**src/rtl/hazard_ctrl_pkg.sv**
```systemverilog
// Shared pipeline definitions for the hazard controller: FSM states,
// forwarding selects and internal counter widths.
package hazard_ctrl_pkg;

    typedef enum logic [1:0] {
        IDLE      = 2'd0,
        LOAD_WAIT = 2'd1,
        MEM_WAIT  = 2'd2
    } hz_state_e;

    typedef enum logic [1:0] {
        FWD_REG = 2'b00,
        FWD_WB  = 2'b01,
        FWD_MEM = 2'b10
    } fwd_sel_e;

    // Sized for the widest legal LOAD_DELAY (4) and MD_LATENCY (64).
    localparam int unsigned LD_CNT_W = 3;
    localparam int unsigned MD_CNT_W = 7;

endpackage

```
**src/rtl/hazard_ctrl_if.sv**
```systemverilog
// Pipeline-to-hazard-unit signal bundle; the slave side is the hazard controller.
interface hazard_ctrl_if #(
    parameter int unsigned REG_W = 5
);
    logic             ctrlMemRead_ID_EX;
    logic [REG_W-1:0] rt_ID_EX;
    logic [REG_W-1:0] rs_IF_ID;
    logic [REG_W-1:0] rt_IF_ID;
    logic             usesRs_IF_ID;
    logic             usesRt_IF_ID;
    logic             usesHiLo_IF_ID;
    logic             mdStart;
    logic [REG_W-1:0] rs_ID_EX;
    logic             regWrite_EX_MEM;
    logic             regWrite_MEM_WB;
    logic [REG_W-1:0] rd_EX_MEM;
    logic [REG_W-1:0] rd_MEM_WB;
    logic             branchTaken_ID;
    logic             memReady;

    logic             stallPC;
    logic             stallIF_ID;
    logic             flushIF_ID;
    logic             flushID_EX;
    logic             freezeAll;
    logic [1:0]       fwdA;
    logic [1:0]       fwdB;
    logic             mdBusy;

    modport master (
        output ctrlMemRead_ID_EX, rt_ID_EX, rs_IF_ID, rt_IF_ID, usesRs_IF_ID,
               usesRt_IF_ID, usesHiLo_IF_ID, mdStart, rs_ID_EX, regWrite_EX_MEM,
               regWrite_MEM_WB, rd_EX_MEM, rd_MEM_WB, branchTaken_ID, memReady,
        input  stallPC, stallIF_ID, flushIF_ID, flushID_EX, freezeAll,
               fwdA, fwdB, mdBusy
    );

    modport slave (
        input  ctrlMemRead_ID_EX, rt_ID_EX, rs_IF_ID, rt_IF_ID, usesRs_IF_ID,
               usesRt_IF_ID, usesHiLo_IF_ID, mdStart, rs_ID_EX, regWrite_EX_MEM,
               regWrite_MEM_WB, rd_EX_MEM, rd_MEM_WB, branchTaken_ID, memReady,
        output stallPC, stallIF_ID, flushIF_ID, flushID_EX, freezeAll,
               fwdA, fwdB, mdBusy
    );

endinterface

```
**src/rtl/hazard_ctrl_fwd_select.sv**
```systemverilog
// Operand forwarding select for one EX source register; EX/MEM beats MEM/WB.
module fwd_select
    import hazard_ctrl_pkg::*;
#(
    parameter int unsigned W = 5
) (
    input  logic [W-1:0] src,
    input  logic         we_mem,
    input  logic [W-1:0] rd_mem,
    input  logic         we_wb,
    input  logic [W-1:0] rd_wb,
    output fwd_sel_e     sel
);

    always_comb begin
        sel = FWD_REG;
        if (we_wb && (rd_wb != '0) && (rd_wb == src)) begin
            sel = FWD_WB;
        end
        if (we_mem && (rd_mem != '0) && (rd_mem == src)) begin
            sel = FWD_MEM;
        end
    end

endmodule

```
**src/rtl/hazard_ctrl.sv**
```systemverilog
// Pipeline hazard unit: load-use and HI/LO stalls, memory freeze,
// branch flush and EX operand forwarding selects.
module hazard_ctrl
    import hazard_ctrl_pkg::*;
#(
    parameter int unsigned REG_W      = 5,
    parameter int unsigned LOAD_DELAY = 1,
    parameter int unsigned MD_LATENCY = 32
) (
    input  logic         clk,
    input  logic         rst_n,
    hazard_ctrl_if.slave hz
);

    hz_state_e             state_q, state_d;
    hz_state_e             ret_q, ret_d;
    hz_state_e             eff_state;
    logic [LD_CNT_W-1:0]   ld_cnt_q, ld_cnt_d;
    logic [MD_CNT_W-1:0]   md_cnt_q, md_cnt_d;
    logic                  load_use;
    logic                  hilo_haz;
    logic                  stall;
    logic                  freeze;
    fwd_sel_e              fwd_a, fwd_b;

    fwd_select #(.W(REG_W)) u_fwd_a (
        .src    (hz.rs_ID_EX),
        .we_mem (hz.regWrite_EX_MEM),
        .rd_mem (hz.rd_EX_MEM),
        .we_wb  (hz.regWrite_MEM_WB),
        .rd_wb  (hz.rd_MEM_WB),
        .sel    (fwd_a)
    );

    fwd_select #(.W(REG_W)) u_fwd_b (
        .src    (hz.rt_ID_EX),
        .we_mem (hz.regWrite_EX_MEM),
        .rd_mem (hz.rd_EX_MEM),
        .we_wb  (hz.regWrite_MEM_WB),
        .rd_wb  (hz.rd_MEM_WB),
        .sel    (fwd_b)
    );

    // MEM_WAIT is transparent once memory is ready: evaluate as the stored state.
    always_comb begin
        freeze    = !hz.memReady;
        eff_state = (state_q == MEM_WAIT) ? ret_q : state_q;
        load_use  = hz.ctrlMemRead_ID_EX && (hz.rt_ID_EX != '0) &&
                    ((hz.usesRs_IF_ID && (hz.rt_ID_EX == hz.rs_IF_ID)) ||
                     (hz.usesRt_IF_ID && (hz.rt_ID_EX == hz.rt_IF_ID)));
        hilo_haz  = hz.usesHiLo_IF_ID && ((md_cnt_q != '0) || hz.mdStart);
        stall     = (eff_state == LOAD_WAIT) || load_use || hilo_haz;
    end

    always_ff @(posedge clk) begin
        if (!rst_n) begin
            state_q  <= IDLE;
            ret_q    <= IDLE;
            ld_cnt_q <= '0;
            md_cnt_q <= '0;
        end else begin
            state_q  <= state_d;
            ret_q    <= ret_d;
            ld_cnt_q <= ld_cnt_d;
            md_cnt_q <= md_cnt_d;
        end
    end

    always_comb begin
        state_d  = state_q;
        ret_d    = ret_q;
        ld_cnt_d = ld_cnt_q;
        md_cnt_d = md_cnt_q;
        if (freeze) begin
            state_d = MEM_WAIT;
            ret_d   = eff_state;
        end else begin
            state_d = eff_state;
            ret_d   = IDLE;
            case (eff_state)
                IDLE: begin
                    if (load_use && (LOAD_DELAY > 1)) begin
                        state_d  = LOAD_WAIT;
                        ld_cnt_d = LD_CNT_W'(LOAD_DELAY - 1);
                    end
                end
                LOAD_WAIT: begin
                    ld_cnt_d = ld_cnt_q - LD_CNT_W'(1);
                    if (ld_cnt_q == LD_CNT_W'(1)) begin
                        state_d = IDLE;
                    end
                end
                default: state_d = IDLE;
            endcase
            if (hz.mdStart) begin
                md_cnt_d = MD_CNT_W'(MD_LATENCY);
            end else if (md_cnt_q != '0) begin
                md_cnt_d = md_cnt_q - MD_CNT_W'(1);
            end
        end
    end

    always_comb begin
        hz.stallPC    = 1'b0;
        hz.stallIF_ID = 1'b0;
        hz.flushIF_ID = 1'b0;
        hz.flushID_EX = 1'b0;
        hz.freezeAll  = 1'b0;
        hz.fwdA       = FWD_REG;
        hz.fwdB       = FWD_REG;
        hz.mdBusy     = 1'b0;
        if (rst_n) begin
            if (freeze) begin
                hz.freezeAll  = 1'b1;
                hz.stallPC    = 1'b1;
                hz.stallIF_ID = 1'b1;
            end else if (stall) begin
                hz.stallPC    = 1'b1;
                hz.stallIF_ID = 1'b1;
                hz.flushID_EX = 1'b1;
            end else begin
                hz.flushIF_ID = hz.branchTaken_ID;
            end
            hz.fwdA   = fwd_a;
            hz.fwdB   = fwd_b;
            hz.mdBusy = (md_cnt_q != '0);
        end
    end

endmodule

```
**src/flat_wrapper.sv**
```systemverilog
// flat-port wrapper written by rule: the top's interface ports become plain ports
module hazard_ctrl_flat import hazard_ctrl_pkg::*;
#(
    parameter int unsigned REG_W      = 5,
    parameter int unsigned LOAD_DELAY = 1,
    parameter int unsigned MD_LATENCY = 32
)
  (clk, rst_n, hz_ctrlMemRead_ID_EX, hz_rt_ID_EX, hz_rs_IF_ID, hz_rt_IF_ID, hz_usesRs_IF_ID, hz_usesRt_IF_ID, hz_usesHiLo_IF_ID, hz_mdStart, hz_rs_ID_EX, hz_regWrite_EX_MEM, hz_regWrite_MEM_WB, hz_rd_EX_MEM, hz_rd_MEM_WB, hz_branchTaken_ID, hz_memReady, hz_stallPC, hz_stallIF_ID, hz_flushIF_ID, hz_flushID_EX, hz_freezeAll, hz_fwdA, hz_fwdB, hz_mdBusy);
  hazard_ctrl_if #(.REG_W(REG_W)) hz_i ();
  input  logic clk;
  input  logic rst_n;
  input wire logic [$bits(hz_i.ctrlMemRead_ID_EX)-1:0] hz_ctrlMemRead_ID_EX;
  input wire logic [$bits(hz_i.rt_ID_EX)-1:0] hz_rt_ID_EX;
  input wire logic [$bits(hz_i.rs_IF_ID)-1:0] hz_rs_IF_ID;
  input wire logic [$bits(hz_i.rt_IF_ID)-1:0] hz_rt_IF_ID;
  input wire logic [$bits(hz_i.usesRs_IF_ID)-1:0] hz_usesRs_IF_ID;
  input wire logic [$bits(hz_i.usesRt_IF_ID)-1:0] hz_usesRt_IF_ID;
  input wire logic [$bits(hz_i.usesHiLo_IF_ID)-1:0] hz_usesHiLo_IF_ID;
  input wire logic [$bits(hz_i.mdStart)-1:0] hz_mdStart;
  input wire logic [$bits(hz_i.rs_ID_EX)-1:0] hz_rs_ID_EX;
  input wire logic [$bits(hz_i.regWrite_EX_MEM)-1:0] hz_regWrite_EX_MEM;
  input wire logic [$bits(hz_i.regWrite_MEM_WB)-1:0] hz_regWrite_MEM_WB;
  input wire logic [$bits(hz_i.rd_EX_MEM)-1:0] hz_rd_EX_MEM;
  input wire logic [$bits(hz_i.rd_MEM_WB)-1:0] hz_rd_MEM_WB;
  input wire logic [$bits(hz_i.branchTaken_ID)-1:0] hz_branchTaken_ID;
  input wire logic [$bits(hz_i.memReady)-1:0] hz_memReady;
  output wire logic [$bits(hz_i.stallPC)-1:0] hz_stallPC;
  output wire logic [$bits(hz_i.stallIF_ID)-1:0] hz_stallIF_ID;
  output wire logic [$bits(hz_i.flushIF_ID)-1:0] hz_flushIF_ID;
  output wire logic [$bits(hz_i.flushID_EX)-1:0] hz_flushID_EX;
  output wire logic [$bits(hz_i.freezeAll)-1:0] hz_freezeAll;
  output wire logic [$bits(hz_i.fwdA)-1:0] hz_fwdA;
  output wire logic [$bits(hz_i.fwdB)-1:0] hz_fwdB;
  output wire logic [$bits(hz_i.mdBusy)-1:0] hz_mdBusy;
  assign hz_i.ctrlMemRead_ID_EX = hz_ctrlMemRead_ID_EX;
  assign hz_i.rt_ID_EX = hz_rt_ID_EX;
  assign hz_i.rs_IF_ID = hz_rs_IF_ID;
  assign hz_i.rt_IF_ID = hz_rt_IF_ID;
  assign hz_i.usesRs_IF_ID = hz_usesRs_IF_ID;
  assign hz_i.usesRt_IF_ID = hz_usesRt_IF_ID;
  assign hz_i.usesHiLo_IF_ID = hz_usesHiLo_IF_ID;
  assign hz_i.mdStart = hz_mdStart;
  assign hz_i.rs_ID_EX = hz_rs_ID_EX;
  assign hz_i.regWrite_EX_MEM = hz_regWrite_EX_MEM;
  assign hz_i.regWrite_MEM_WB = hz_regWrite_MEM_WB;
  assign hz_i.rd_EX_MEM = hz_rd_EX_MEM;
  assign hz_i.rd_MEM_WB = hz_rd_MEM_WB;
  assign hz_i.branchTaken_ID = hz_branchTaken_ID;
  assign hz_i.memReady = hz_memReady;
  assign hz_stallPC = hz_i.stallPC;
  assign hz_stallIF_ID = hz_i.stallIF_ID;
  assign hz_flushIF_ID = hz_i.flushIF_ID;
  assign hz_flushID_EX = hz_i.flushID_EX;
  assign hz_freezeAll = hz_i.freezeAll;
  assign hz_fwdA = hz_i.fwdA;
  assign hz_fwdB = hz_i.fwdB;
  assign hz_mdBusy = hz_i.mdBusy;
  hazard_ctrl #(.REG_W(REG_W), .LOAD_DELAY(LOAD_DELAY), .MD_LATENCY(MD_LATENCY)) u_core (.clk(clk), .rst_n(rst_n), .hz(hz_i));
endmodule
```
**config.mk**
```make
export PLATFORM = asap7
export DESIGN_NAME = hazard_ctrl_flat
export DESIGN_NICKNAME = d
export VERILOG_FILES = /design/src/rtl/hazard_ctrl_pkg.sv /design/src/rtl/hazard_ctrl_if.sv /design/src/rtl/hazard_ctrl_fwd_select.sv /design/src/rtl/hazard_ctrl.sv /design/src/flat_wrapper.sv
export SDC_FILE = /design/constraint.sdc
export NUM_CORES = 1
export LEC_CHECK = 0
export BUFFER_PORTS_ARGS = -buffer_cell BUFx2_ASAP7_75t_R
export CORE_MARGIN = 1
export CORE_UTILIZATION = 46
export CORNER = TC
export CTS_CLUSTER_DIAMETER = 20
export DETAILED_ROUTE_END_ITERATION = 8
export PLACE_DENSITY = 0.86
export SLEW_MARGIN = 20
export SYNTH_ARGS = -nofsm -noshare
export SYNTH_HDL_FRONTEND = slang
export SYNTH_SLANG_ARGS = --single-unit
export TNS_END_PERCENT = 5
```
**constraint.sdc**
```tcl
# times in ps, capacitances in fF
create_clock -name clk -period 290 [get_ports clk]
set_input_delay 72.5 -clock clk [delete_from_list [all_inputs] [get_ports clk]]
set_output_delay 72.5 -clock clk [all_outputs]
set_load 5 [all_outputs]
```
==> results of run 1 <==
==> final timing paths <==
check        slack (ps)  cells past startpoint                  to
max                 -48                      5          hz_stallPC
min                  69                      2     u_core.ret_q[1]
max reg2reg          43                      7  u_core.md_cnt_q[4]
min reg2reg          69                      2     u_core.ret_q[1]
==> cell type report <==
class / instances / share of cell area, %
Clock buffer: 3 / 0.794
Inverter: 14 / 2.22
Multi-Input combinational cell: 110 / 51.3
Sequential cell: 14 / 14.8
Tap cell: 46 / 4.87
Timing Repair Buffer: 82 / 25.9
==> power by group <==
group | internal [mW] | total [mW] | switching (mW)
registers | 0.0602 | 0.0623 | 0.00212
logic | 0.0539 | 0.0919 | 0.0379
clock network | 0.0107 | 0.0282 | 0.0175
total | 0.125 | 0.182 | 0.0576
==> registers in the layout, summed over array words and instances (netlist names) <==
register	count
u_core.md_cnt_q	7
u_core.ld_cnt_q	3
u_core.state_q	2
u_core.ret_q	2
==> worst reg2reg max path: cells and delay by family, from the launching register on <==
| kind | cells | stage delay, ps |
|---|---|---|
| compound gates | 1 | 13 |
| buf+inv | 3 | 67 |
| flops | 1 | 64 |
| simple gates | 3 | 92 |
==> metrics by stage <==
step	cells	utilization (%)	hold slack, ps	setup slack [ps]
3_5_place_dp	264	66.5	73.7	-34.2
2_1_floorplan	143	-	70.5	-33.5
5_1_grt	269	70.2	70.8	-53.8
6_report	269	70.2	68.9	-47.9
3_3_place_gp	264	66.5	72.1	-32.1
4_1_cts	269	70.2	69.6	-46.2
==> per-layer routing <==
metal  global-route usage [%]  wire length (um)
M7                          0                 0
M3                       15.5               198
M2                       15.5               141
M4                       2.84                43
M5                       4.64                33
M6                          0                 0
==> repair_timing <==
action                                 4_1_cts  5_1_grt
setup buffers                                2        0
setup endpoints to repair                    9        9
pin swaps                                    7        2
endpoints found under the hold margin        0        0
cloned                                       0        0
gates resized for setup                     26        1
==> layout by cell type, fill, tap and decap left out, types with 2 or more instances in the layout <==
master / instances
OA21x2: 6
OR5x1: 4
BUFx3: 42
BUFx6f: 7
AND3x1: 10
DFFHQNx1: 14
OR4x1: 5
AND5x2: 3
XNOR2x2: 30
NAND2x1: 4
AND2x2: 6
AO32x1: 2
AOI21x1: 6
AND4x1: 7
INVx1: 14
OR3x1: 5
AO21x1: 4
AO31x2: 3
BUFx2: 35
NOR2x1: 3
==> logic make-up (layout without fill, tap and decap cells) <==
logic type / Yosys count / after routing / synth area share (%)
AO/OA/AOI/OAI: 28 / 28 / 19.6
XOR/XNOR: 30 / 30 / 25.8
buffers and inverters: 19 / 99 / 5.23
flip-flops: 14 / 14 / 21.9
AND/OR/NAND/NOR: 52 / 52 / 27.6
==> results.toml, run 1 <==
[route]
dr.pass1.iters = 2
drt-total-wl_um = 417
routedWlPerCell_um = 1.55
ant_nets = 0
vias = 1611
post_drt_via_cell_ratio = 5.99
first_iter_violations = 26
drc = 0

[run_status]
violations = "setup timing"
status = "finished, violations left"

[sta]
finClkSkew_ps = 3.05
max_freq_mhz = 2960
rsz0062_at_grt = "yes"
slew_headroom_pct = 87.5
period_share_pct = 117
worstMarginPinSlew_ps = 40.1
setup_violations = 8
tns_ps = -248
finalHoldViolCount = 0
slew_violations = 0
final.min_clock_period_ps = 338
fin_ws_ps = -47.9

[logic_synthesis]
synth_area_leader_cell = "XNOR2x2"
async_reset_ff_share_pct = 0
synth_nets = 184
ys_seq_elements = 14
synth-main-ff-cell = "DFFHQNx1"
netlist.area_leader.share_pct = 25.8
synth-seq-area-share_pct = 21.9
syn_avg_cell_area_sq_um = 0.131
yosysMostFrequentCell = "XNOR2x2"
synthesis.area_sq_um = 18.7
synthCells = 143
synth_cell_types = 29
synth_common_cells = "XNOR2x2 (30), DFFHQNx1 (14), INVx1 (14)"
yosysWarnings = 1
synth_area_leaders = "XNOR2x2 (26%), DFFHQNx1 (22%), AND3x1 (4.7%), AND4x1 (3.8%), AO31x2 (3.7%)"

[worst_setup_path]
reg2reg_from = "u_core.md_cnt_q[0]"
path_cells = "NAND2x2 > OR5x1 > AO21x1 > AO221x2 > BUFx3"
crit_type = "flop to primary output"
path_buf_inv = 1
slowest_delay_ps = 66
cp-end-kind = "primary output"
worst_setup_path_start_kind = "flop"
cp.required_ps = 218
cp_top_family = "compound AO/OA/AOI/OAI gates"
worstPathMaxFanout = 3
critPathSlowestCell = "DFFHQNx1"
crit_path_start = "u_core.md_cnt_q[1]"
crit_arrival_ps = 265

[placement]
place.gp.congestion = 0.516
hpwl_um = 349
io_buffers = 50
place_area_sq_um = 26.1

[grt]
grt_max_degree = 18
grt_util_all_layers_pct = 7.84
grt_pass1_wl_um = 700
grt_overflow = 0
grt_pass1_vias = 1678

[final_layout]
multiInputGateArea_sq_um = 14.1
nets = 266
layout-drive-gt1-share_pct = 62.3
seq_area_sq_um = 4.08
antenna_cells = 0
fillCellCount = 167
area_growth_pct = 47.5
final_cell_area_sq_um = 27.5

[pwr]
power_mw = 0.182
power.leakage_nw = 24.7
power.density_nw_per_um2 = 6630
ir_worst_vdd_uv = 2780

[clock_network]
clk_latency_ps = 42
cts_htree_levels = 1
path_clk_slew_ps = 25
hold_buffers = 0
cts.sinks = 14
clockBufferDepth = 2
cts_tree = "done"
root_buffer = "BUFx2"
numCtsBuffers = 3

[die]
num_rows = 23
dieHeight_um = 8.37
start_util_pct = 47.6
die_area_sq_um = 70.1
core_area_sq_um = 39.2
io_pins = 51
fp.dieW_um = 8.37

[hold_path]
min_from = "u_core.state_q[1]"
hold_class = "flop to flop"

[flow_run]
drv_cap = 0
Note: power is estimated with default switching activity, not from simulation.
==> inputs of run 2 (changes only) <==
--- a/config.mk
+++ b/config.mk
@@ -7,11 +7,11 @@
 export LEC_CHECK = 0
 export BUFFER_PORTS_ARGS = -buffer_cell BUFx2_ASAP7_75t_R
 export CORE_MARGIN = 1
-export CORE_UTILIZATION = 46
+export CORE_UTILIZATION = 35
 export CORNER = TC
 export CTS_CLUSTER_DIAMETER = 20
 export DETAILED_ROUTE_END_ITERATION = 8
-export PLACE_DENSITY = 0.86
+export PLACE_DENSITY = 0.71
 export SLEW_MARGIN = 20
 export SYNTH_ARGS = -nofsm -noshare
 export SYNTH_HDL_FRONTEND = slang
==> results.toml, run 2 (synthesis results as in run 1) <==
[run_status]
status = "finished, violations left"
violations = "setup timing"

[route]
drc = 0
dr.pass1.iters = 4
first_iter_violations = 21
drt-total-wl_um = 425
post_drt_via_cell_ratio = 5.94
ant_nets = 0
routedWlPerCell_um = 1.53
vias = 1645

[clock_network]
numCtsBuffers = 3
cts_tree = "done"
root_buffer = "BUFx2"
clk_latency_ps = 42
hold_buffers = 0
postCtsSetupRepairBufs = 0
path_clk_slew_ps = 25
cts_htree_levels = 1
clockBufferDepth = 2
cts.sinks = 14

[worst_setup_path]
crit_arrival_ps = 265
path_cells = "NAND2x2 > OR5x1 > AO21x1 > AO221x2 > BUFx3"
slowest_delay_ps = 65
critPathSlowestCell = "DFFHQNx1"
worst_setup_path_start_kind = "flop"
cp_top_family = "compound AO/OA/AOI/OAI gates"
crit_type = "flop to primary output"
path_buf_inv = 1
r2r_cells = 6
timing.rr.end = "u_core.md_cnt_q[2]"
reg2reg_from = "u_core.md_cnt_q[4]"
r2r_slack_ps = 55
cp.required_ps = 218
worstPathMaxFanout = 3
cp-end-kind = "primary output"

[placement]
dp_cells = 274
pre_cts_slack_ps = -34.3
io_buffers = 50
place.gp.congestion = 0.520
hpwl_um = 375

[sta]
slew_headroom_pct = 87.3
max_freq_mhz = 2960
finClkSkew_ps = 0.296
finalHoldViolCount = 0
slew_violations = 0
setup_violations = 8
whs_ps = 67.9
tns_ps = -219
rsz0062_at_grt = "yes"
final.min_clock_period_ps = 337
fin_ws_ps = -47.3
period_share_pct = 116
worstMarginPinSlew_ps = 40.6

[die]
core_area_sq_um = 50.8
die_area_sq_um = 86.6
start_util_pct = 36.8
dieHeight_um = 9.30
io_pins = 51
num_rows = 26
fp.dieW_um = 9.30

[hold_path]
min_from = "rst_n"
worstHoldPathCells = 3
whs_endpoint = "u_core.md_cnt_q[0]"
hold_class = "primary input to flop"

[pwr]
power.density_nw_per_um2 = 6570
power.leakage_nw = 24.4
ir_worst_vdd_uv = 1460

[final_layout]
reg_top3 = "u_core.md_cnt_q (7), u_core.ld_cnt_q (3)"
nets = 268
area_growth_pct = 47.8
antenna_cells = 0
layoutNonFillerInstCount = 277
layout-drive-gt1-share_pct = 62.7
top_register = "u_core.md_cnt_q"
layout_commonest_cell = "BUFx3"
final_cell_mix = "BUFx3 (47), BUFx2 (37), XNOR2x2 (30)"
fillCellCount = 274
largest_reg_flops = 7

[grt]
grt_pass1_vias = 1645
grt_util_all_layers_pct = 6.14
grt_pass1_wl_um = 693
grt_max_degree = 14
grt_overflow = 0

[flow_run]
drv_cap = 0
## run 2: cell count changes in the layout (fill, tap and decap cells not counted), sizes merged
cell | previous run | this run
BUF | 85 | 87
## run 2: how the worst max path moves through the flow
stage	cells after the start	endpoint	slack, ps	startpoint
after floorplan	5	hz_stallPC	-33	u_core.md_cnt_q[0]
after global placement	6	hz_stallPC	-33	hz_rt_ID_EX[2]
after CTS	5	hz_stallIF_ID	-49	u_core.md_cnt_q[1]
after detailed placement	6	hz_stallPC	-34	hz_rt_ID_EX[0]
final	5	hz_stallPC	-47	u_core.md_cnt_q[1]
after global routing	5	hz_stallPC	-56	u_core.md_cnt_q[1]
## run 2: final cells by class
cell class	count	area, sq um	area share (%)
Multi-Input combinational cell	110	14.1	51.2
Tap cell	52	1.52	5.49
Sequential cell	14	4.08	14.8
Clock buffer	3	0.219	0.792
Timing Repair Buffer	84	7.03	25.5
Inverter	14	0.612	2.22
## run 2: metrics by stage
step                      area (sq um)  util, %  power (mW)
after floorplan                   18.7        -       0.119
after global placement            26.5     52.2       0.151
after detailed placement          26.5     52.2       0.151
after CTS                         27.4     53.9       0.180
after global routing              27.6     54.3       0.187
final                             27.6     54.3       0.181
## run 2: power breakdown
part	internal (mW)	switching [mW]	total (mW)
sequential	0.0602	0.00204	0.0622
combinational	0.0527	0.0381	0.0908
clock	0.0107	0.0177	0.0284
## run 2: repair_timing
action,in CTS,in global routing
resized for setup,18,3
pin swaps,6,7
endpoints found under the setup margin,9,9
## run 2: worst min-delay path, delay by kind of cell
kind	cells	cell delay, ps
AOI/OAI and AO/OA	1	16
buffers and inverters	2	38
## run 2: metal layers
metal	wire (um)	track usage, %
M2	153	11.8
M3	195	11.7
M4	64	4.78
M5	12	1.71
M6	0	0
M7	0	0
==> inputs of run 3 (changes only) <==
--- a/config.mk
+++ b/config.mk
@@ -6,12 +6,14 @@
 export NUM_CORES = 1
 export LEC_CHECK = 0
 export BUFFER_PORTS_ARGS = -buffer_cell BUFx2_ASAP7_75t_R
+export CELL_PAD_IN_SITES_DETAIL_PLACEMENT = 1
+export CELL_PAD_IN_SITES_GLOBAL_PLACEMENT = 2
 export CORE_MARGIN = 1
-export CORE_UTILIZATION = 35
+export CORE_UTILIZATION = 28
 export CORNER = TC
 export CTS_CLUSTER_DIAMETER = 20
 export DETAILED_ROUTE_END_ITERATION = 8
-export PLACE_DENSITY = 0.71
+export PLACE_DENSITY = 0.86
 export SLEW_MARGIN = 20
 export SYNTH_ARGS = -nofsm -noshare
 export SYNTH_HDL_FRONTEND = slang
==> results.toml, run 3 (synthesis results as in run 1) <==
[grt]
m3_usage_pct = 12.7
grt_util_m4_pct = 4.07
grtUsagem2_pct = 10.8
globalRoute.busiestLayer = "M3"
grt_overflow = 0
grt_pass1_wl_um = 778
grt_max_degree = 18
grt_pass1_vias = 1758
grt_util_all_layers_pct = 5.92

[worst_setup_path]
worstPathMaxFanout = 3
critPathSlowestCell = "DFFHQNx1"
worst_setup_path_start_kind = "flop"
cp-end-kind = "primary output"
reg2reg_from = "u_core.md_cnt_q[0]"
cp_top_family = "compound AO/OA/AOI/OAI gates"
r2r_slack_ps = 53
crit_arrival_ps = 268
path_buf_inv = 1
timing.rr.end = "u_core.md_cnt_q[2]"
crit_type = "flop to primary output"
r2r_cells = 6
path_cells = "NAND2x2 > OR5x1 > AO21x1 > AO221x2 > BUFx3"
slowest_delay_ps = 67
cp.required_ps = 218
crit_path_start = "u_core.md_cnt_q[0]"

[sta]
tns_ps = -249
finClkSkew_ps = 2.77
finalHoldViolCount = 0
final.min_clock_period_ps = 341
slew_violations = 0
period_share_pct = 117
slew_headroom_pct = 88.1
max_freq_mhz = 2940
setup_violations = 8
fin_ws_ps = -50.6
rsz0062_at_grt = "yes"
worstMarginPinSlew_ps = 38.0

[die]
fp.dieW_um = 10.2
dieHeight_um = 10.2
die_area_sq_um = 103
start_util_pct = 29.4
num_rows = 29
io_pins = 51
core_area_sq_um = 63.4

[final_layout]
final_cell_area_sq_um = 27.8
reg_top3 = "u_core.md_cnt_q (7), u_core.ld_cnt_q (3)"
largest_reg_flops = 7
top_register = "u_core.md_cnt_q"
nets = 265
layoutNonFillerInstCount = 281
multiInputGateArea_sq_um = 14.1
antenna_cells = 0
layout-drive-gt1-share_pct = 62.3
final_cell_mix = "BUFx3 (43), BUFx2 (34), XNOR2x2 (30)"
seq_area_sq_um = 4.08
area_growth_pct = 49.1
layout_commonest_cell = "BUFx3"
fin_util_pct = 43.9
fillCellCount = 431

[hold_path]
hold_class = "primary input to flop"
whs_endpoint = "u_core.state_q[0]"
worstHoldPathCells = 2
min_from = "hz_memReady"

[route]
drc = 0
dr.pass1.iters = 2
first_iter_violations = 18
ant_nets = 0
post_drt_via_cell_ratio = 5.63
routedWlPerCell_um = 1.65
drt-total-wl_um = 463
vias = 1581

[clock_network]
cts_htree_levels = 1
clk_latency_ps = 43
clockBufferDepth = 2
cts.sinks = 14
numCtsBuffers = 3
cts_tree = "done"
root_buffer = "BUFx2"
path_clk_slew_ps = 28

[placement]
pre_cts_slack_ps = -33.6
dp_cells = 276
place.gp.congestion = 0.532
io_buffers = 50
place_area_sq_um = 26.4
hpwl_um = 409

[flow_run]
drv_cap = 0

[pwr]
power.leakage_nw = 24.6
power.density_nw_per_um2 = 6810
ir_worst_vdd_uv = 1400

[run_status]
status = "finished, violations left"
violations = "setup timing"
run 3: worst max-delay path by stage:
| stage | endpoint | slack, ps | cells past startpoint |
|---|---|---|---|
| 2_1_floorplan | hz_stallPC | -33 | 5 |
| 3_3_place_gp | hz_stallPC | -32 | 6 |
| 3_5_place_dp | hz_stallPC | -34 | 6 |
| 4_1_cts | hz_stallPC | -53 | 5 |
| 5_1_grt | hz_stallIF_ID | -60 | 5 |
| 6_report | hz_stallIF_ID | -51 | 5 |
run 3: repair_timing:
item / CTS / global route
setup buffers: 0 / 1
endpoints found under the setup margin: 9 / 9
hold buffers: 0 / 0
gates resized for setup: 26 / 1
hold endpoints to repair: 0 / 0
pin swaps: 8 / 4
run 3: per-stage QoR:
stage | hold WS (ps) | power (mW)
floorplan | 70.5 | 0.119
global placement | 75.6 | 0.150
CTS | 55.1 | 0.190
detailed placement | 78.3 | 0.151
global route | 55.8 | 0.196
finish | 55.8 | 0.190
run 3: power breakdown:
group          internal, mW  leakage, nW  total (mW)  switching, mW
combinational        0.0530         21.2      0.0910         0.0379
sequential           0.0601         3.10      0.0621        0.00198
clock                0.0169        0.341      0.0366         0.0197
run 3: cell type report:
type                    count  area share, %
flip-flops and latches     14           14.7
inverters                  14           2.20
multi-input cells         110           50.8
repair buffers             81           25.1
clock buffers               4           1.20
well taps                  58           6.07
run 3: per-layer routing:
metal	wire [um]	part of all wire, %	vias to the layer above
M1	-	-	677
M2	160	35	793
M3	230	50	94
M4	64	14	17
M5	8	1.7	0
M6	0	0	0
M7	0	0	-
